===== src/rtl/pixel_write_queue_pkg.sv =====
// Shared video definitions: screen geometry, colour depths, queued pixel entry
// layout and the pixel-queue control states.
package pixel_write_queue_pkg;

  localparam int VID_SCREEN_W   = 160;
  localparam int VID_SCREEN_H   = 120;
  localparam int VID_IN_CBITS   = 8;
  localparam int VID_OUT_CBITS  = 3;

  typedef struct packed {
    logic [7:0]               x;
    logic [6:0]               y;
    logic [VID_OUT_CBITS-1:0] r;
    logic [VID_OUT_CBITS-1:0] g;
    logic [VID_OUT_CBITS-1:0] b;
  } pixel_entry_t;

  localparam int PIXEL_ENTRY_W = $bits(pixel_entry_t);

  typedef enum logic [1:0] {
    ST_IDLE   = 2'd0,
    ST_STREAM = 2'd1,
    ST_FLUSH  = 2'd2
  } ctrl_state_t;

  function automatic logic [3*VID_OUT_CBITS-1:0] entry_colour(pixel_entry_t e);
    return {e.r, e.g, e.b};
  endfunction

endpackage


===== src/rtl/pixel_write_queue_fifo.sv =====
// Pixel storage ring: DEPTH entries (power of two), head is read combinationally,
// pointers wrap naturally because the pointer width is log2(DEPTH).
module pixel_fifo #(
  parameter int DEPTH = 8,
  parameter int WIDTH = 24
) (
  input  logic                   clk,
  input  logic                   resetn,
  input  logic                   clr_i,
  input  logic                   wr_en_i,
  input  logic [WIDTH-1:0]       wr_data_i,
  input  logic                   rd_en_i,
  output logic [WIDTH-1:0]       rd_data_o,
  output logic [$clog2(DEPTH):0] level_o,
  output logic                   full_o,
  output logic                   empty_o
);

  localparam int AW = $clog2(DEPTH);
  localparam int LW = AW + 1;

  logic [WIDTH-1:0] mem_q [DEPTH];
  logic [AW-1:0]    wr_ptr_q, wr_ptr_d;
  logic [AW-1:0]    rd_ptr_q, rd_ptr_d;
  logic [LW-1:0]    level_q, level_d;
  logic             wr_ok, rd_ok;

  assign full_o    = (level_q == LW'(DEPTH));
  assign empty_o   = (level_q == '0);
  assign level_o   = level_q;
  assign rd_data_o = mem_q[rd_ptr_q];

  // A write into a full ring is only legal when the head leaves the same cycle.
  assign rd_ok = rd_en_i & ~empty_o;
  assign wr_ok = wr_en_i & (~full_o | rd_ok);

  always_comb begin
    wr_ptr_d = wr_ptr_q;
    rd_ptr_d = rd_ptr_q;
    level_d  = level_q;
    if (clr_i) begin
      wr_ptr_d = '0;
      rd_ptr_d = '0;
      level_d  = '0;
    end else begin
      if (wr_ok) wr_ptr_d = wr_ptr_q + AW'(1);
      if (rd_ok) rd_ptr_d = rd_ptr_q + AW'(1);
      level_d = level_q + LW'(wr_ok) - LW'(rd_ok);
    end
  end

  always_ff @(posedge clk or negedge resetn) begin
    if (!resetn) begin
      wr_ptr_q <= '0;
      rd_ptr_q <= '0;
      level_q  <= '0;
    end else begin
      wr_ptr_q <= wr_ptr_d;
      rd_ptr_q <= rd_ptr_d;
      level_q  <= level_d;
    end
  end

  always_ff @(posedge clk) begin
    if (wr_ok && !clr_i) mem_q[wr_ptr_q] <= wr_data_i;
  end

endmodule


===== src/rtl/pixel_write_queue.sv =====
// Pixel write queue between the map/tile drawers and the VGA adapter: clips,
// packs colour to 3:3:3, buffers in a FIFO and replays one pixel per ready cycle.
module pixel_write_queue
  import pixel_write_queue_pkg::*;
#(
  parameter int DEPTH    = 8,
  parameter int SCREEN_W = VID_SCREEN_W,
  parameter int SCREEN_H = VID_SCREEN_H
) (
  input  logic                   clk,
  input  logic                   resetn,
  input  logic                   in_valid,
  input  logic [7:0]             in_x,
  input  logic [7:0]             in_y,
  input  logic [23:0]            in_rgb,
  input  logic                   out_ready,
  input  logic                   flush,
  input  logic                   clear_flags,
  output logic [7:0]             vga_x,
  output logic [6:0]             vga_y,
  output logic [8:0]             vga_colour,
  output logic                   vga_plot,
  output logic                   full,
  output logic                   empty,
  output logic                   idle,
  output logic [$clog2(DEPTH):0] level,
  output logic                   overflow,
  output logic                   clipped,
  output logic [1:0]             dbg_state
);

  // Handshake: a pixel is offered when in_valid resolves to 1; it is taken at the
  // edge if in range and there is room (or the head leaves that same edge). A
  // pop happens at any edge with out_ready high and a non-empty queue, and the
  // popped pixel is presented with vga_plot high for exactly the next cycle.

  ctrl_state_t  state_q, state_d;
  pixel_entry_t wr_entry, rd_entry;
  logic         fifo_full, fifo_empty;
  logic         valid_hi, in_range, gate, pop, push, clip_ev, ovf_ev;
  logic [7:0]   vga_x_q;
  logic [6:0]   vga_y_q;
  logic [8:0]   vga_colour_q;
  logic         vga_plot_q, overflow_q, clipped_q;
  logic         overflow_d, clipped_d;
  logic         unused_rgb_bits;

  assign valid_hi = (in_valid === 1'b1);
  assign in_range = (32'(in_x) < 32'(SCREEN_W)) && (32'(in_y) < 32'(SCREEN_H));
  // The flush edge and the FLUSH cycle after it both ignore traffic.
  assign gate     = flush | (state_q == ST_FLUSH);
  assign pop      = ~gate & out_ready & ~fifo_empty;
  assign push     = ~gate & valid_hi & in_range & (~fifo_full | pop);
  assign clip_ev  = ~gate & valid_hi & ~in_range;
  assign ovf_ev   = ~gate & valid_hi & in_range & fifo_full & ~pop;

  assign wr_entry = {in_x, in_y[6:0], in_rgb[23:21], in_rgb[15:13], in_rgb[7:5]};
  assign unused_rgb_bits = ^{in_rgb[20:16], in_rgb[12:8], in_rgb[4:0]};

  pixel_fifo #(
    .DEPTH (DEPTH),
    .WIDTH (PIXEL_ENTRY_W)
  ) u_fifo (
    .clk       (clk),
    .resetn    (resetn),
    .clr_i     (flush),
    .wr_en_i   (push),
    .wr_data_i (wr_entry),
    .rd_en_i   (pop),
    .rd_data_o (rd_entry),
    .level_o   (level),
    .full_o    (fifo_full),
    .empty_o   (fifo_empty)
  );

  always_comb begin
    state_d = state_q;
    if (flush) begin
      state_d = ST_FLUSH;
    end else begin
      unique case (state_q)
        ST_IDLE:   if (push) state_d = ST_STREAM;
        // Nothing left next cycle: no entry remains and no plot gets scheduled.
        ST_STREAM: if (fifo_empty && !push && !pop) state_d = ST_IDLE;
        ST_FLUSH:  state_d = ST_IDLE;
        default:   state_d = ST_IDLE;
      endcase
    end
  end

  always_comb begin
    overflow_d = overflow_q;
    clipped_d  = clipped_q;
    if (!gate) begin
      overflow_d = ovf_ev  | (overflow_q & ~clear_flags);
      clipped_d  = clip_ev | (clipped_q  & ~clear_flags);
    end
  end

  always_ff @(posedge clk or negedge resetn) begin
    if (!resetn) begin
      state_q      <= ST_IDLE;
      vga_x_q      <= '0;
      vga_y_q      <= '0;
      vga_colour_q <= '0;
      vga_plot_q   <= 1'b0;
      overflow_q   <= 1'b0;
      clipped_q    <= 1'b0;
    end else begin
      state_q    <= state_d;
      overflow_q <= overflow_d;
      clipped_q  <= clipped_d;
      vga_plot_q <= pop;
      if (pop) begin
        vga_x_q      <= rd_entry.x;
        vga_y_q      <= rd_entry.y;
        vga_colour_q <= entry_colour(rd_entry);
      end
    end
  end

  assign vga_x      = vga_x_q;
  assign vga_y      = vga_y_q;
  assign vga_colour = vga_colour_q;
  assign vga_plot   = vga_plot_q;
  assign full       = fifo_full;
  assign empty      = fifo_empty;
  assign idle       = fifo_empty & ~vga_plot_q;
  assign overflow   = overflow_q;
  assign clipped    = clipped_q;
  assign dbg_state  = state_q;

endmodule


===== config.mk =====
export PLATFORM = asap7
export DESIGN_NAME = pixel_write_queue
export DESIGN_NICKNAME = d
export VERILOG_FILES = /design/src/rtl/pixel_write_queue_pkg.sv /design/src/rtl/pixel_write_queue_fifo.sv /design/src/rtl/pixel_write_queue.sv
export SDC_FILE = /design/constraint.sdc
export NUM_CORES = 1
export LEC_CHECK = 0
export BUFFER_PORTS_ARGS = -buffer_cell BUFx2_ASAP7_75t_R
export CAP_MARGIN = 20
export CORE_AREA = 2 2 19.4 19.6
export CORNER = TC
export DETAILED_ROUTE_END_ITERATION = 10
export DIE_AREA = 0 0 21.4 21.6
export PLACE_DENSITY = 0.75
export RECOVER_POWER = 25
export SYNTH_ARGS = -nofsm -noshare
export SYNTH_HDL_FRONTEND = slang
export SYNTH_HIERARCHICAL = 1
export SYNTH_MINIMUM_KEEP_SIZE = 0
export SYNTH_SLANG_ARGS = --single-unit

===== constraint.sdc =====
# times in ps, capacitances in fF
create_clock -name clk -period 1249 [get_ports clk]
set_input_delay 187.35 -clock clk [delete_from_list [all_inputs] [get_ports clk]]
set_output_delay 187.35 -clock clk [all_outputs]
set_load 1 [all_outputs]

===== asap7_excerpts/config.mk =====
# From asap7/config.mk (excerpt)
# A value set with ?= is a default, which the design's own settings replace.
export DONT_USE_CELLS          = *x1p*_ASAP7* *xp*_ASAP7*
export DONT_USE_CELLS          += SDF* ICG*
export PLACE_DENSITY ?= 0.60
export MIN_ROUTING_LAYER       ?= M2
export MIN_CLK_ROUTING_LAYER   ?= M4
export MAX_ROUTING_LAYER       ?= M7

===== asap7_excerpts/tech.lef =====
# From asap7/lef/asap7_tech_1x_201209.lef (excerpt)
LAYER M1
  TYPE ROUTING ;
  DIRECTION VERTICAL ;
  PITCH 0.036 ;
  WIDTH 0.018 ;
END M1
LAYER M2
  TYPE ROUTING ;
  DIRECTION HORIZONTAL ;
  WIDTH 0.018 ;
  PITCH 0.045 0.036 ;
END M2
LAYER M3
  TYPE ROUTING ;
  DIRECTION VERTICAL ;
  PITCH 0.036 ;
  WIDTH 0.018 ;
END M3
LAYER M4
  TYPE ROUTING ;
  DIRECTION HORIZONTAL ;
  PITCH 0.048 ;
  WIDTH 0.024 ;
END M4
LAYER M5
  TYPE ROUTING ;
  DIRECTION VERTICAL ;
  PITCH 0.048 ;
  WIDTH 0.024 ;
END M5
LAYER M6
  TYPE ROUTING ;
  DIRECTION HORIZONTAL ;
  PITCH 0.064 ;
  WIDTH 0.032 ;
END M6
LAYER M7
  TYPE ROUTING ;
  DIRECTION VERTICAL ;
  PITCH 0.064 ;
  WIDTH 0.032 ;
  TYPE ROUTING ;
  DIRECTION VERTICAL ;
END M7
# From asap7/lef/asap7sc7p5t_28_R_1x_220121a.lef (excerpt)
SITE asap7sc7p5t
  CLASS CORE ;
  SIZE 0.054 BY 0.270 ;
END asap7sc7p5t

===== asap7_excerpts/setRC.tcl =====
# From asap7/setRC.tcl (excerpt)
# Resistance in kohm and capacitance in fF, per um of wire. Final timing uses extracted values instead.
set_layer_rc -layer M2 -resistance 4.62311E-02 -capacitance 1.84542E-01
set_layer_rc -layer M3 -resistance 3.63251E-02 -capacitance 1.53955E-01
set_layer_rc -layer M4 -resistance 2.03083E-02 -capacitance 1.89434E-01
set_layer_rc -layer M5 -resistance 1.93005E-02 -capacitance 1.71593E-01
set_layer_rc -layer M6 -resistance 1.18619E-02 -capacitance 1.76146E-01
set_layer_rc -layer M7 -resistance 1.25311E-02 -capacitance 1.47030E-01
set_wire_rc -signal -resistance 3.23151E-02 -capacitance 1.73323E-01
set_wire_rc -clock -resistance 5.13971E-02 -capacitance 1.44549E-01

===== asap7_excerpts/cells.lib =====
/* Parts of the Liberty data used for synthesis and timing (excerpt, values as in the source).
   Cells: for some kinds of gate, the type with the most total area after synthesis of run 1. It
   also covers part of the worst setup path after layout of run 1. Some of that path's arcs have
   their delay table, with only the index points near the path's slews and loads. Units and nominal
   conditions, the same in each file, are given once. Other cells, attributes and tables are
   omitted. */
/* asap7/lib/NLDM/asap7sc7p5t_AO_RVT_TT_nldm_211120.lib.gz */
library (asap7sc7p5t_AO_RVT_TT_nldm_211120) {
  delay_model : table_lookup;
  capacitive_load_unit (1,ff);
  leakage_power_unit : "1pW";
  time_unit : "1ps";
  voltage_unit : "1V";
  nom_temperature : 25;
  nom_voltage : 0.7;
  operating_conditions (PVT_0P7V_25C) {
    process : 1;
    temperature : 25;
    voltage : 0.7;
  }
  lu_table_template (delay_template_7x7_x1) {
    variable_1 : input_net_transition;
    variable_2 : total_output_net_capacitance;
  }
  cell (AO21x1_ASAP7_75t_R) {
    area : 0.08748;
    leakage_power () {
      value : 121.333;
    }
    pin (Y) {
      direction : output;
      function : "(A1 * A2) + (B)";
      max_capacitance : 46.08;
      timing () {
        related_pin : "A2";
        timing_sense : positive_unate;
        timing_type : combinational;
        cell_rise (delay_template_7x7_x1) {
          index_1 ("160, 320");
          index_2 ("0.72, 1.44, 2.88");
          values ( \
            "38.0617, 41.5957, 47.7751", \
            "47.2921, 51.3045, 57.6855" \
          );
        }
      }
    }
    pin (A1) {
      direction : input;
      capacitance : 0.556025;
      rise_capacitance : 0.556025;
      fall_capacitance : 0.547479;
    }
    pin (A2) {
      direction : input;
      capacitance : 0.57002;
      rise_capacitance : 0.57002;
      fall_capacitance : 0.56961;
    }
    pin (B) {
      direction : input;
      capacitance : 0.570737;
      rise_capacitance : 0.56451;
      fall_capacitance : 0.570737;
    }
  }
}
/* asap7/lib/NLDM/asap7sc7p5t_INVBUF_RVT_TT_nldm_220122.lib.gz */
library (asap7sc7p5t_INVBUF_RVT_TT_nldm_211120) {
  lu_table_template (delay_template_7x7_x1) {
    variable_1 : input_net_transition;
    variable_2 : total_output_net_capacitance;
  }
  cell (BUFx24_ASAP7_75t_R) {
    area : 0.4374;
    pin (Y) {
      direction : output;
      function : "A";
      max_capacitance : 1474.56;
      timing () {
        related_pin : "A";
        timing_sense : positive_unate;
        timing_type : combinational;
        cell_fall (delay_template_7x7_x1) {
          index_1 ("10, 20, 40");
          index_2 ("46.08, 92.16, 184.32");
          values ( \
            "34.6494, 43.577, 60.1877", \
            "38.2496, 47.2274, 63.7772", \
            "45.5676, 54.557, 71.0501" \
          );
        }
      }
    }
    pin (A) {
      direction : input;
      capacitance : 2.35026;
      rise_capacitance : 2.34978;
      fall_capacitance : 2.35026;
    }
  }
}
/* asap7/lib/NLDM/asap7sc7p5t_OA_RVT_TT_nldm_211120.lib.gz */
library (asap7sc7p5t_OA_RVT_TT_nldm_211120) {
  cell (OA211x2_ASAP7_75t_R) {
    area : 0.11664;
    leakage_power () {
      value : 158.446;
    }
    pin (Y) {
      direction : output;
      function : "(A1 * B * C) + (A2 * B * C)";
      max_capacitance : 92.16;
    }
    pin (A1) {
      direction : input;
      capacitance : 0.488092;
      rise_capacitance : 0.483123;
      fall_capacitance : 0.488092;
    }
    pin (A2) {
      direction : input;
      capacitance : 0.516908;
      rise_capacitance : 0.516651;
      fall_capacitance : 0.516908;
    }
    pin (B) {
      direction : input;
      capacitance : 0.393812;
      rise_capacitance : 0.393812;
      fall_capacitance : 0.387549;
    }
    pin (C) {
      direction : input;
      capacitance : 0.404454;
      rise_capacitance : 0.404454;
      fall_capacitance : 0.395856;
    }
  }
}
/* asap7/lib/NLDM/asap7sc7p5t_SEQ_RVT_TT_nldm_220123.lib */
library (asap7sc7p5t_SEQ_RVT_TT_nldm_220123) {
  lu_table_template (delay_template_7x7) {
    variable_1 : input_net_transition;
    variable_2 : total_output_net_capacitance;
  }
  cell (DFFASRHQNx1_ASAP7_75t_R) {
    area : 0.37908;
    pin (QN) {
      direction : output;
      function : "IQN";
      max_capacitance : 46.08;
      timing () {
        related_pin : "CLK";
        timing_sense : non_unate;
        timing_type : rising_edge;
        cell_rise (delay_template_7x7) {
          index_1 ("10, 20");
          index_2 ("5.76, 11.52, 23.04");
          values ( \
            "80.8384, 105.117, 151.12", \
            "84.197, 108.496, 154.343" \
          );
        }
      }
    }
    pin (CLK) {
      direction : input;
      capacitance : 0.462899;
      rise_capacitance : 0.462899;
      fall_capacitance : 0.461096;
    }
    pin (D) {
      direction : input;
      capacitance : 0.561679;
      rise_capacitance : 0.561679;
      fall_capacitance : 0.558755;
    }
    pin (RESETN) {
      direction : input;
      capacitance : 0.73979;
      rise_capacitance : 0.73979;
      fall_capacitance : 0.737324;
    }
    pin (SETN) {
      direction : input;
      capacitance : 1.07945;
      rise_capacitance : 1.07724;
      fall_capacitance : 1.07945;
    }
    ff (IQN,IQNN) {
      clear : "!SETN";
      clocked_on : "CLK";
      next_state : "!D";
      preset : "!RESETN";
    }
  }
  cell (DFFHQNx1_ASAP7_75t_R) {
    area : 0.2916;
    leakage_power () {
      value : 229.737;
    }
    pin (QN) {
      direction : output;
      function : "IQN";
      max_capacitance : 46.08;
    }
    pin (CLK) {
      direction : input;
      capacitance : 0.474736;
      rise_capacitance : 0.474467;
      fall_capacitance : 0.474736;
    }
    pin (D) {
      direction : input;
      capacitance : 0.558822;
      rise_capacitance : 0.558822;
      fall_capacitance : 0.555706;
    }
    ff (IQN,IQNN) {
      clocked_on : "CLK";
      next_state : "!D";
    }
  }
}
/* asap7/lib/NLDM/asap7sc7p5t_SIMPLE_RVT_TT_nldm_211120.lib.gz */
library (asap7sc7p5t_SIMPLE_RVT_TT_nldm_211120) {
  lu_table_template (delay_template_7x7_x1) {
    variable_1 : input_net_transition;
    variable_2 : total_output_net_capacitance;
  }
  cell (OR4x1_ASAP7_75t_R) {
    area : 0.10206;
    pin (Y) {
      direction : output;
      function : "(A) + (B) + (C) + (D)";
      max_capacitance : 46.08;
      timing () {
        related_pin : "C";
        timing_sense : positive_unate;
        timing_type : combinational;
        cell_fall (delay_template_7x7_x1) {
          index_1 ("160, 320");
          index_2 ("1.44, 2.88");
          values ( \
            "62.252, 69.3914", \
            "77.395, 85.0351" \
          );
        }
      }
    }
    pin (A) {
      direction : input;
      capacitance : 0.596175;
      rise_capacitance : 0.596175;
      fall_capacitance : 0.592498;
    }
    pin (B) {
      direction : input;
      capacitance : 0.551855;
      rise_capacitance : 0.541074;
      fall_capacitance : 0.551855;
    }
    pin (C) {
      direction : input;
      capacitance : 0.547777;
      rise_capacitance : 0.537029;
      fall_capacitance : 0.547777;
    }
    pin (D) {
      direction : input;
      capacitance : 0.567232;
      rise_capacitance : 0.554792;
      fall_capacitance : 0.567232;
    }
  }
}

# --- Cells and area after synthesis of run 1, for the excerpt's cell types ---
synth_cell_usage:
  columns: ["cell", "n", "area_um2"]
  rows:
  - ["DFFHQNx1", 192, 55.987]
  - ["DFFASRHQNx1", 39, 14.784]
  - ["AO21x1", 151, 13.209]
  - ["OA211x2", 98, 11.431]
  - ["OR4x1", 2, 0.204]
  - ["other types (36)", 778, 68.890]
  - ["all cells", 1260, 164.506]

# --- Cell delays on the worst setup path of the routed design of run 1 ---
# Extracted parasitics: loads include the wires, and delays are computed at the effective capacitance, not at the whole load.
layout_launch:
  kind: "reg2reg"
  launch_clk_at_ps: 98.7
layout_arcs:
  columns: ["cell", "arc", "edge_in_out", "input_wire_delay_ps", "in_slew_ps", "fanout", "load_cap_fF", "arc_delay_ps"]
  rows:
  - ["DFFASRHQNx1", "CLK->QN", "rise->rise", 0.0, 16.1, 6, 7.68, 90.3]
  - ["AND4x1", "B->Y", "rise->rise", 1.0, 82.4, 8, 6.25, 68.1]
  - ["INVx1", "A->Y", "rise->fall", 0.4, 64.4, 1, 1.08, 18.5]
  - ["NAND2x1", "B->Y", "fall->rise", 0.1, 21.1, 25, 16.79, 73.9]
  - ["OR2x4", "B->Y", "rise->rise", 1.1, 165.3, 4, 3.51, 61.8]
  - ["INVx1", "A->Y", "rise->fall", 0.2, 21.3, 31, 22.46, 78.3]
  - ["OR4x1", "C->Y", "fall->fall", 2.9, 167.6, 2, 2.02, 65.8]
  - ["BUFx10", "A->Y", "fall->fall", 0.2, 26.4, 4, 5.59, 29.1]
  - ["BUFx24", "A->Y", "fall->fall", 0.8, 11.7, 86, 87.92, 31.5]
  - ["NAND2x1", "A->Y", "fall->rise", 40.1, 133.3, 24, 22.31, 141.7]
  - ["AO21x1", "A2->Y", "rise->rise", 6.3, 224.9, 1, 0.64, 41.4]
layout_capture:
  arrival_time_ps: 852.2
  required_time_ps: 1331.5
  slack_ps: 479.3

==> flow_results.org, run 1 <==
** Status
- Outcome :: finished clean

** Critical path
- Slack of the worst reg-to-reg path :: 479 ps
- Data on the critical path is required at its endpoint by 1331 ps.
- Maximum fanout along the worst path :: 86
- The worst setup path is launched from a register.
- STA classifies the critical path endpoint as a register.
- Worst reg2reg path endpoint :: u_fifo/mem_q[5][19]
- At the worst endpoint, the arrival time is 852 ps.
- Class of the most critical setup path :: register to register
- The critical path ends at u_fifo/mem_q[5][19].
- The worst register-to-register path has a depth of 10.
- Launch instance of the worst register-to-register path :: u_fifo/level_o[2]
- Critical path origin :: u_fifo/level_o[2]

** Clocking
- Clock tree synthesis found a total of 231 sinks.
- Buffers inserted during clock tree synthesis total 27.
- In this run the number of H-tree levels came out at 1.
- The root buffer cell chosen for the clock tree is BUFx4.
- Total setup buffers inserted after CTS :: 0
- Number of instances resized during post-cts repair :: 0
- Clock transition at the registers of the reported paths :: 16 ps
- CTS Buffer Depth :: 3
- For this design, the CTS-stage hold fixing added 0 buffers.
- The clock reaches the later pin of the worst-skew pair after 100 ps.
- CTS tree :: built

** Yosys
- For this run, the leading register cell type out of synthesis is DFFHQNx1.
- Summing the areas of all compound-gate instances in the mapped netlist gives 27.32% of the synthesized area.
- Of all cell types, the one taking the most synthesized area is DFFHQNx1.
- Ranked by total cell area, the synthesized netlist is headed by DFFHQNx1, DFFASRHQNx1, AO21x1, AOI21x1, OA211x2.
- The synthesized netlist devotes 0.1241% of its cell area to adder and majority cells.
- Synth Warn # :: 33
- Share of the yosys chip area belonging to registers :: 43.02%
- The netlist uses 41 different library cells.
- Share of synthesized flip-flops with an asynchronous set or reset :: 16.88%
- The synthesized netlist devotes 0.4875% of its cell area to XOR and XNOR gates.
- Combinational family with the most area after synthesis :: compound AO/OA/AOI/OAI gates
- Avg Synthesized Cell Area :: 0.1306 sq um
- The synthesized design devotes to its leading area cell type 34.03% of total area.
- DFFHQNx1 is the most common cell in the netlist.
- Synth Register Bits :: 231
- Simple-gate portion of the synthesized area :: 18.70%
- Synth Cell Area :: 164.5 sq um
- Cell count after synthesis :: 1260
- The commonest cells after synthesis are DFFHQNx1, AO21x1, INVx1.

** Pwr
- In this run the power density over the cells is 3090 nW/um^2.
- The share of total power dissipated in sequential elements is 48.3%.
- The analysis attributes to cell leakage a power of 166.1 nW.
- Comb pwr share :: 18.2%
- Internal power contribution :: 0.4053 mW
- Net switching is 24.21% of the power.
- Total power for the finished layout comes to 0.5351 mW.
- Switching power total :: 0.1296 mW
- Clock share of power :: 33.5%
- Peak supply drop :: 0.0007969 V

** Floorplanning
- Number of standard-cell rows in the floorplan :: 64
- The floorplan step defined a core boundary enclosing 299.5 sq um.
- The die is 21.40 microns wide.
- Chip height :: 21.60 microns
- Die Footprint :: 462.2 sq um
- Pin placement for this block handled 82 I/O pins.
- Effective utilization at floorplan :: 54.92%

** Worst hold path
- Min-Delay Path Class :: register to register

** Route
- For this block, wires on M2 add up to 1335 microns.
- The count of nets left with antenna violations once routing finished came out at 0.
- Uppermost layer routed :: M5
- After detailed routing, the M3 layer carries 1655 microns of wire.
- Wires add up to 3480 microns.
- Total number of vias :: 11260
- Routed wirelength normalized by instance count :: 2.408 microns
- Vias per cell :: 7.792
- Number of search-and-repair iterations in the first detailed-routing pass :: 4
- Initial drt markers :: 287
- Detailed routing placed a total of 408 microns of wire on M4.
- DR DRC count :: 0

** STA
- Setup total negative slack on the finished layout was measured at 0 ps.
- Hold slack :: 64.79 ps
- Transition time at the pin with the least slew margin :: 242.8 ps
- Final setup fails :: 0
- Tmin final :: 769.7 ps
- Static timing analysis puts the maximum clock frequency at 1299 MHz.
- Slew margin rel. :: 24.14%
- After layout, the worst setup slack is 479.3 ps.
- Setup repair after global routing left no endpoint under its margin.
- The hold violation total from the final report was 0.
- Clock skew on the completed layout was measured at 7.811 ps.
- Share of the cycle needed by the critical path after routing :: 61.63%
- The max-slew violation count came to 0.

** Global route
- Total track usage :: 8.891%
- First-pass GRT wire length :: 5326 microns
- For this run the aggregate overflow at the end of global routing stands at 0.
- Maximum number of pins on one net before global-route repair :: 179
- The via count of the first global-routing pass came to 9939.

** Finish
- Fraction of layout cells with a size suffix above 1 :: 27.03%
- The final layout contains 1344 nets.
- Non-Filler Instances :: 1445
- Compared with the post-synthesis result, the final layout area differs by 5.247%.
- 0 antenna diodes ended up in the layout.

** Placement
- Post-DP HPWL :: 1978 microns
- Timing analysis after detailed placement gives a worst setup slack of 506.6 ps.
- Once placement completed, the tool counted placed cells totaling 1394.
- Port buffering added 66 buffers.
- Routability-driven placement finished with a final weighted congestion of 0.5628.

** Run
- MaxCap Viol Count :: 0
-- cells in the final DEF, fill, tap and decap left out, types with 2 or more instances in the layout --
master	instances
AOI21x1	99
AND2x2	36
NOR2x1	4
XNOR2x2	4
AND5x2	2
AND4x1	7
BUFx3	9
OR4x1	2
AND3x1	74
OR2x2	6
BUFx4	3
INVx3	4
INVx1	139
INVx4	2
BUFx6f	2
TIEHIx1	39
AO32x1	2
BUFx10	4
DFFASRHQNx1	39
NAND2x1	101
AO21x2	20
OA211x2	98
NAND2x2	2
OR2x4	2
BUFx2	72
OR3x1	101
BUFx4f	6
DFFHQNx1	192
OAI21x1	3
AO21x1	152
BUFx8	27
OA21x2	52
BUFx24	2
-- worst min path at each step --
stage / start / to / slack, ps / depth (start not counted)
3_5_place_dp: u_fifo/mem_q[1][1] / u_fifo/mem_q[1][1] / 64 / 2
5_1_grt: u_fifo/mem_q[1][3] / u_fifo/mem_q[1][3] / 67 / 2
3_3_place_gp: u_fifo/mem_q[5][19] / u_fifo/mem_q[5][19] / 65 / 2
4_1_cts: u_fifo/mem_q[5][7] / u_fifo/mem_q[5][7] / 65 / 2
6_report: u_fifo/mem_q[5][7] / u_fifo/mem_q[5][7] / 65 / 2
2_1_floorplan: u_fifo/mem_q[1][0] / u_fifo/mem_q[1][0] / 63 / 2
-- layer usage --
layer | track usage (%) | vias to the layer above
M7 | 0 | -
M4 | 2.223 | 70
M6 | 0 | 0
M3 | 17.79 | 710
M1 | - | 4325
M2 | 21.56 | 6155
M5 | 1.514 | 0
-- cell type report --
type	instances	area, sq um
clock buffer	45	6.780
inverter	141	6.255
clock inverter	4	0.2916
tap	128	3.732
sequential	231	70.77
tie	39	1.706
timing repair buffer	80	6.969
fill	1526	126.4
multi-input combinational	777	76.63
-- worst max-delay path: stages, from the launching register on --
cell and delay, ps:
DFFASRHQNx1 90, AND4x1 68, INVx1 19, NAND2x1 74
OR2x4 62, INVx1 78, OR4x1 66, BUFx10 29
BUFx24 31, NAND2x1 142, AO21x1 41
-- through the flow --
stage | instance area [sq um] | utilization [%]
floorplan | 166.1 | -
global placement | 165.3 | 55.19
detailed placement | 165.3 | 55.19
CTS | 172.4 | 57.55
global route | 173.1 | 57.80
finish | 173.1 | 57.80
-- power by group through the flow --
stage,Combinational [mW],Clock [mW],Sequential [mW]
global placement,0.0973,0,0.265
CTS,0.0982,0.180,0.258
floorplan,0.0722,0,0.264
finish,0.0974,0.179,0.258
detailed placement,0.0979,0,0.265
global route,0.103,0.188,0.259
-- cell families (layout without fill, tap and decap cells) --
kind of cell,after synthesis,after routing
compound gates,430,430
simple gates,341,341
buf+inv,250,270
flops,231,231
xor+xnor,5,5
other cells,2,39
fa+ha+maj,1,1
-- registers in the layout, summed over array words and instances (netlist names), 2 cells and up --
register	flops
vga_colour	9
vga_x	8
dbg_state	2
u_fifo/mem_q	192
u_fifo/wr_ptr_q	3
u_fifo/rd_ptr_q	3
vga_y	7
u_fifo/level_o	4
Note: power is estimated with default switching activity, not from simulation.
==> run 2, diff against run 1 <==
ABC_AREA = 1   (was default)
CORE_AREA = 2 2 19 19.2   (was 2 2 19.4 19.6)
DIE_AREA = 0 0 21 21.2   (was 0 0 21.4 21.6)
PLACE_DENSITY = 0.77   (was 0.75)
clock period = 630 ps   (was 1249 ps; I/O delays follow)
==> run 2 against run 1 <==
Compared with the run above:
- sequential share of layout area is 2.4 points higher
- final cell count decreased by 6.5%
- critical path depth up 2
- via count is 13% lower
- worst setup slack got worse by 330 ps
- synthesized cell count down 9.0%
- register-to-register slack worse by 330 ps
- sequential cell count did not move
- power up 89%
- clock-buffer cell count rose by 1
- core utilization decreased by 0.92 points
- largest cell class unchanged
==> flow_results.org, run 2 <==
** Clocking
- In this run the deepest clock path goes through 3 buffers.
- Sink count of the clock tree :: 231
- Hold repair after CTS inserted 0 buffers.
- Clock transition at the registers of the reported paths :: 16 ps
- CTS root buf :: BUFx4
- Post-CTS timing repair inserted 0 buffers for setup.
- Gates resized during post-CTS repair numbered 0.
- In this run the number of H-tree levels came out at 1.
- Clock buffer count from CTS :: 26
- CTS tree :: built
- The clock reaches the later pin of the worst-skew pair after 97 ps.

** Global route
- First-pass GRT wire length :: 4501 microns
- Overflow left after global routing :: 0
- Total track usage :: 7.512%
- Vias in the first global route :: 8855
- Entering global routing, the biggest net connects 98 pins.

** Critical path
- The worst setup path is captured at a register.
- In this run the register-to-register setup slack is 151 ps.
- Worst endpoint required time :: 711 ps
- The critical path in this run is classified as register to register.
- In this run the worst path has a maximum fanout of 31.
- The worst setup path is launched from a register.
- Arrival time at the worst endpoint :: 560 ps

** Finish
- The area growth from synthesis to layout is 5.314%.
- In the final layout, the multi-input gates occupy 72.16 sq um.
- Fill count :: 1549
- Sequential Area :: 70.77 sq um
- # diodes :: 0
- Highest-count cells in the layout ignoring fill and taps :: AO21x1, NAND2x1, OA21x2
- For this run, the post-layout net count is 1253.
- The register with the most flip-flops in the layout has 192 of them.
- u_fifo/mem_q holds more flip-flops than any other register.
- Leading cell type in the layout, fill and taps excluded :: AO21x1
- Cells with a size suffix above 1 make up 29.63% of the layout.

** Pwr
- For this design the total switching power over the nets is 0.2432 mW.
- Peak supply drop :: 0.002975 V
- For this design the static power due to leakage is 159.4 nW.
- Power density cells :: 6170 nW/um^2
- Comb pwr share :: 17.0%
- Switching Share :: 24.11%
- Of the total power, registers draw 50.9%.
- Internal power contribution :: 0.7657 mW
- In this run, the clock network consumes 32.0% of the power.

** STA
- RSZ-0062 raised after global routing :: no
- The clock arrives with 6.455 ps of skew.
- Slew margin rel. :: 29.31%
- In the finished design, the share of the clock period the worst path needs comes to 76.06%.
- Endpoints failing hold :: 0
- Tmin final :: 479.2 ps
- Setup violations remaining at the end of the flow were counted as 0.
- At the pin with the least slew margin, the transition time is 226.2 ps.
- Hold slack :: 6.949 ps
- The max-slew violation count was 0.
- For the final routed database, the setup TNS stands at 0 ps.
- Timing-limited maximum frequency :: 2087 MHz

** Yosys
- Synth top area share :: 36.05%
- Among all flip-flop cells after synthesis, the most frequent one is DFFHQNx1.
- The synthesized design spends more area on one cell type than any other, namely DFFHQNx1.
- Share of synthesized flip-flops with an asynchronous set or reset :: 16.88%
- Share of the yosys chip area belonging to registers :: 45.57%
- Cell count after synthesis :: 1146
- Yosys cell types :: 30
- Synth Warn # :: 33
- Synth top area cells :: DFFHQNx1, AO21x1, NAND2x1, OA21x2, DFFASRHQNx1
- Synth Register Bits :: 231
- Averaged over all synthesized cells, the footprint is 0.1355 sq um.
- The cell area that synthesis handed to floorplanning was 155.3 sq um.
- Dominant cell by count in the synthesized netlist :: AO21x1
- By count the netlist is led by AO21x1, NAND2x1, OA21x2.

** Floorplanning
- Top Ports :: 82
- The total area inside the core boundary comes to 287.5 sq um.
- Chip height :: 21.20 microns
- Effective utilization at floorplan :: 54.01%
- In this run the core area contains 63 standard-cell rows.
- The die covers 445.2 sq um.
- The die is 21 microns wide.

** Status
- Outcome :: finished clean

** Route
- DR DRC count :: 0
- For this block, the routed nets add up to 2826 microns of wire.
- In this run the remaining antenna-violating nets after routing total 0.
- Total number of vias :: 9745
- For this block, the initial DRC count from the detailed router was 166.
- In the routed layout, each cell is associated on average with a via count of 7.213.
- Dividing the detail-routed wire length by the instance count gives 2.092 microns.
- The first TritonRoute pass finished after 3 iterations.

** Placement
- The HPWL after detailed placement is 1627 microns.
- At the end of routability-driven placement, the weighted congestion stood at 0.5298.
- Input and output buffers added on the ports amount to 66.

** Worst hold path
- Min-Delay Path Class :: input port to register

** Run
- The tool flagged a number of max-cap violations equal to 0.
-- run 2: cell count changes in the layout (fill, tap and decap cells not counted), sizes merged, moves of 93 or more --
| cell | before | now |
|---|---|---|
| AO21 | 172 | 268 |
| AOI21 | 99 | 6 |
| NAND2 | 103 | 239 |
| OA21 | 52 | 196 |
| OA211 | 98 | 1 |
| OR3 | 101 | 2 |
-- run 2: through the flow --
stage / worst slack, ps / cells / power, mW / instance area (sq um) / util, %
after floorplan: 201.2 / 1183 / 0.6501 / 156.9 / -
after global placement: 136.8 / 1304 / 0.6993 / 157.3 / 54.71
after detailed placement: 134.4 / 1304 / 0.7004 / 157.3 / 54.71
after CTS: 149.7 / 1351 / 1.014 / 163.6 / 56.89
after global routing: 126.6 / 1351 / 1.039 / 163.5 / 56.88
final: 150.8 / 1351 / 1.009 / 163.5 / 56.88
-- run 2: layout make-up --
cell class,count,area share (%)
multi-input combinational,774,44.12
sequential,231,43.27
timing repair buffer,80,3.932
clock buffer,46,3.816
tap,126,2.247
inverter,54,1.542
tie,39,1.043
clock inverter,1,0.02675
-- run 2: power groups by stage --
| stage | clock, mW | sequential (mW) | combinational, mW |
|---|---|---|---|
| floorplan | 0 | 0.522 | 0.128 |
| global placement | 0 | 0.527 | 0.173 |
| detailed placement | 0 | 0.527 | 0.174 |
| CTS | 0.326 | 0.514 | 0.174 |
| global route | 0.340 | 0.516 | 0.183 |
| finish | 0.323 | 0.514 | 0.172 |
-- run 2: cell families (layout without fill, tap and decap cells) --
| logic type | Yosys count | count (layout) | share of synthesized area, % |
|---|---|---|---|
| DFF | 231 | 231 | 45.57 |
| other | 2 | 39 | 0.05633 |
| xor gates and xnor gates | 2 | 2 | 0.2066 |
| and+or+nand+nor | 295 | 295 | 17.11 |
| buffers and inverters | 139 | 181 | 7.896 |
| adders and majority gates | 1 | 1 | 0.1314 |
| AOI/OAI and AO/OA | 476 | 476 | 29.03 |
-- run 2: critical path: stages (launching register included) --
cell and delay [ps]:
DFFASRHQNx1 88, NAND2x1 18, NOR2x1 30, NOR2x1 28, AOI21x1 28, NOR2x2 19, INVx1 18, AOI21x1 22
NAND2x2 26, NOR2x2 29, NAND2x2 57, BUFx6f 52, OA21x2 32
-- run 2: final timing paths --
| path | cells after the start | start | endpoint |
|---|---|---|---|
| max | 12 | u_fifo/level_o[2] | u_fifo/mem_q[5][6] |
| max in group asynchronous | 1 | resetn | vga_x[2] |
| min | 1 | flush | dbg_state[1] |
| min reg2reg | 2 | u_fifo/mem_q[4][8] | u_fifo/mem_q[4][8] |
| max reg2reg | 12 | u_fifo/level_o[2] | u_fifo/mem_q[5][6] |
| min in group asynchronous | 1 | resetn | vga_y[2] |
-- run 2: routing by layer --
metal  GRT usage (%)  vias up  wire length (microns)
M7                 0        -                      0
M6                 0        0                      0
M5             1.711        2                     80
M4             1.512       69                    279
M3             14.37      482                   1287
M2             19.08     5310                   1179
M1                 -     3882                      -
==> run 3, diff against run 2 <==
PLACE_DENSITY = 0.74   (was 0.77)
clock period = 500 ps   (was 630 ps; I/O delays follow)
==> run 3 against run 2 <==
Compared with the run above:
- core utilization rose by 0.45 points
- critical endpoint is now u_fifo/mem_q[5][7]
- final cell count rose by 0.89%
- worst setup slack got worse by 100 ps
- global-route usage increased by 0.23 points
- hold slack worse by 1.7 ps
==> flow_results.org, run 3 (synthesis gave the netlist of run 2 again) <==
** Route
- The first detailed-routing pass took 4 iterations.
- Using the TritonRoute via totals, the vias-per-cell ratio works out to 7.265.
- Initial drt markers :: 155
- Detailed routing placed a total of 279 microns of wire on M4.
- The routed layout has 9902 vias.
- DRT antenna net count :: 0
- For this block, the routed nets add up to 2912 microns of wire.
- The routed design uses 1318 microns of M3 wire.
- M2 wire length :: 1252 microns
- After detailed routing, the number of remaining DRC violations is 0.
- After detailed routing, the average wire length per cell comes to 2.136 microns.

** Clocking
- The tree is rooted in a BUFx4.
- TritonCTS built the clock tree.
- Htree depth :: 1
- Sink count of the clock tree :: 231
- Number of instances resized during post-cts repair :: 0
- The clock passes through at most 3 buffers.
- At the later pin of the worst-skew pair, clock insertion delay measures 98 ps.
- Clock buffer count from CTS :: 26
- After clock tree synthesis, the clock-pin slew on the worst setup and hold paths is 16 ps.

** Finish
- The post-route netlist has 30.40% of its cells at a drive strength greater than 1.
- Reg with most FFs :: u_fifo/mem_q
- Layout area overhead :: 6.140%
- Util after Layout :: 57.33%
- Leading cell type in the layout, fill and taps excluded :: AO21x1
- Final #Nets :: 1265
- Flip-flop count of the largest register, all copies and words added :: 192
- Highest-count cells in the layout ignoring fill and taps :: AO21x1, NAND2x1, OA21x2
- # diodes :: 0
- Summing all non-filler instances in the final layout gives an area of 164.8 sq um.

** Floorplanning
- Top Ports :: 82
- Effective utilization at floorplan :: 54.01%
- X dimension of the die :: 21 microns
- Measured along the y axis, the die boundary spans 21.20 microns.
- Core footprint :: 287.5 sq um
- Die Footprint :: 445.2 sq um
- The floorplan has 63 rows.

** STA
- Setup violations remaining at the end of the flow were counted as 0.
- Setup TNS :: 0 ps
- RSZ-0062 raised after global routing :: no
- The worst path needs 452.5 ps of the cycle, external delays included.
- Derived from the worst setup path, the maximum achievable clock frequency is 2210 MHz.
- Setup slack on the critical path of the routed design comes to 47.53 ps.
- Hold slack :: 5.240 ps
- The max-slew violation count came to 0.
- Layout Skew :: 7.667 ps
- Transition time at the pin with the least slew margin :: 232.8 ps
- Slew margin rel. :: 27.24%
- Share of the cycle needed by the critical path after routing :: 90.49%
- The hold violation total from the final report was 0.

** Critical path
- Class of the most critical setup path :: register to register
- Chain of cells forming the critical path :: NAND2x2, NOR2x1, NOR2x1, AOI21x1, NOR2x2, INVx1, AOI21x1, NAND2x2, NOR2x2, NAND2x2, BUFx6f, NAND2x1, OA21x2
- Critical-path cell with the highest stage delay :: DFFASRHQNx1
- STA classifies the critical path endpoint as a register.
- STA puts the critical path data arrival time at 534 ps.
- The cell that appears most often on the critical path is NAND2x2.
- Worst setup SP type :: register
- For the worst flop-to-flop path, the logic depth is 13.
- Maximum fanout along the worst path :: 20
- Worst endpoint required time :: 582 ps
- Critical Path Max Stage Delay :: 80 ps

** Global route
- M4 usage :: 1.670%
- Entering global routing, the biggest net connects 98 pins.
- Global routing consumed, on the M3 layer, 14.56% of the routing resources.
- For this run the aggregate overflow at the end of global routing stands at 0.
- In the global route stage, M2 resource usage came out at 20.12%.
- The first global-routing pass estimated 4591 microns of wire.
- In this run the most used layer during global routing was M2.
- Vias in the first global route :: 8797
- Total track usage :: 7.741%

** Pwr
- IR analysis of the VDD net gives a maximum drop of 0.002804 V.
- Clock share of power :: 31.7%
- The analysis attributes to net switching a power of 0.3093 mW.
- Switching Share :: 24.41%
- Sequential cells burn 51.1% of the power.
- The analysis attributes to cell leakage a power of 162.8 nW.
- Internal power contribution :: 0.9577 mW
- Power density cells :: 7688 nW/um^2
- Comb pwr share :: 17.2%

** Status
- Outcome :: finished clean

** Placement
- Once detailed placement completed, the half-perimeter wirelength came to 1736 microns.
- # port buffers :: 66
- Prior to clock tree synthesis, the placed netlist has a worst setup slack of 49.88 ps.
- In this run the cell area measured after placement is 158.6 sq um.
- The congestion estimate from routability-driven global placement came to 0.5353.

** Worst hold path
- Min-Delay Path Class :: input port to register
- The worst hold path passes through 3 cells.

** Run
- Max-cap violations in this run came to 0.
==> run 3: cell count changes in the layout (fill, tap and decap cells not counted), sizes merged <==
cell / change
BUF: +13
INV: -1
==> run 3: path summary, 6_finish.rpt <==
kind                                         start                 end  slack [ps]
worst max register to register   u_fifo/level_o[1]  u_fifo/mem_q[5][7]          48
worst min register to register  u_fifo/mem_q[4][9]  u_fifo/mem_q[4][9]          65
max in group asynchronous                   resetn            vga_x[3]         446
min in group asynchronous                   resetn       vga_colour[6]           8
worst min-delay path                   clear_flags            overflow           5
worst max-delay path             u_fifo/level_o[1]  u_fifo/mem_q[5][7]          48
==> run 3: final cells by class <==
class | instances | area, sq um
Timing Repair Buffer | 92 | 7.859
Clock buffer | 47 | 6.138
Multi-Input combinational cell | 774 | 72.16
Inverter | 54 | 2.522
Fill cell | 1510 | 122.7
Tap cell | 126 | 3.674
Tie cell | 39 | 1.706
Sequential cell | 231 | 70.77
==> run 3: layer usage <==
layer	share of wire, %	vias to the layer above
M1	-	3906
M2	43	5441
M3	45	477
M4	9.6	76
M5	2.1	2
M6	0	0
M7	0	-
==> run 3: power groups by stage <==
stage / registers (mW) / logic [mW] / clock network, mW
after floorplan: 0.658 / 0.161 / 0
after global placement: 0.663 / 0.219 / 0
after detailed placement: 0.663 / 0.220 / 0
after CTS: 0.647 / 0.221 / 0.405
after global routing: 0.649 / 0.233 / 0.422
final: 0.647 / 0.218 / 0.402
==> run 3: what timing repair did <==
action / CTS / global route
endpoints found under the setup margin: 0 / 0
hold buffers: 1 / 1
setup buffers: 0 / 0
endpoints found under the hold margin: 1 / 1
==> run 3: through the flow <==
stage | std cells | total power, mW
after global placement | 1314 | 0.8821
after floorplan | 1183 | 0.8191
after global routing | 1363 | 1.305
after detailed placement | 1314 | 0.8837
after CTS | 1362 | 1.273
final | 1363 | 1.267
==> run 3: worst max-delay path, delay by kind of cell (launching register included) <==
family	cells	cell delay [ps]
buffers and inverters	2	53
AOI/OAI and AO/OA	3	78
DFF	1	80
and+or+nand+nor	8	212
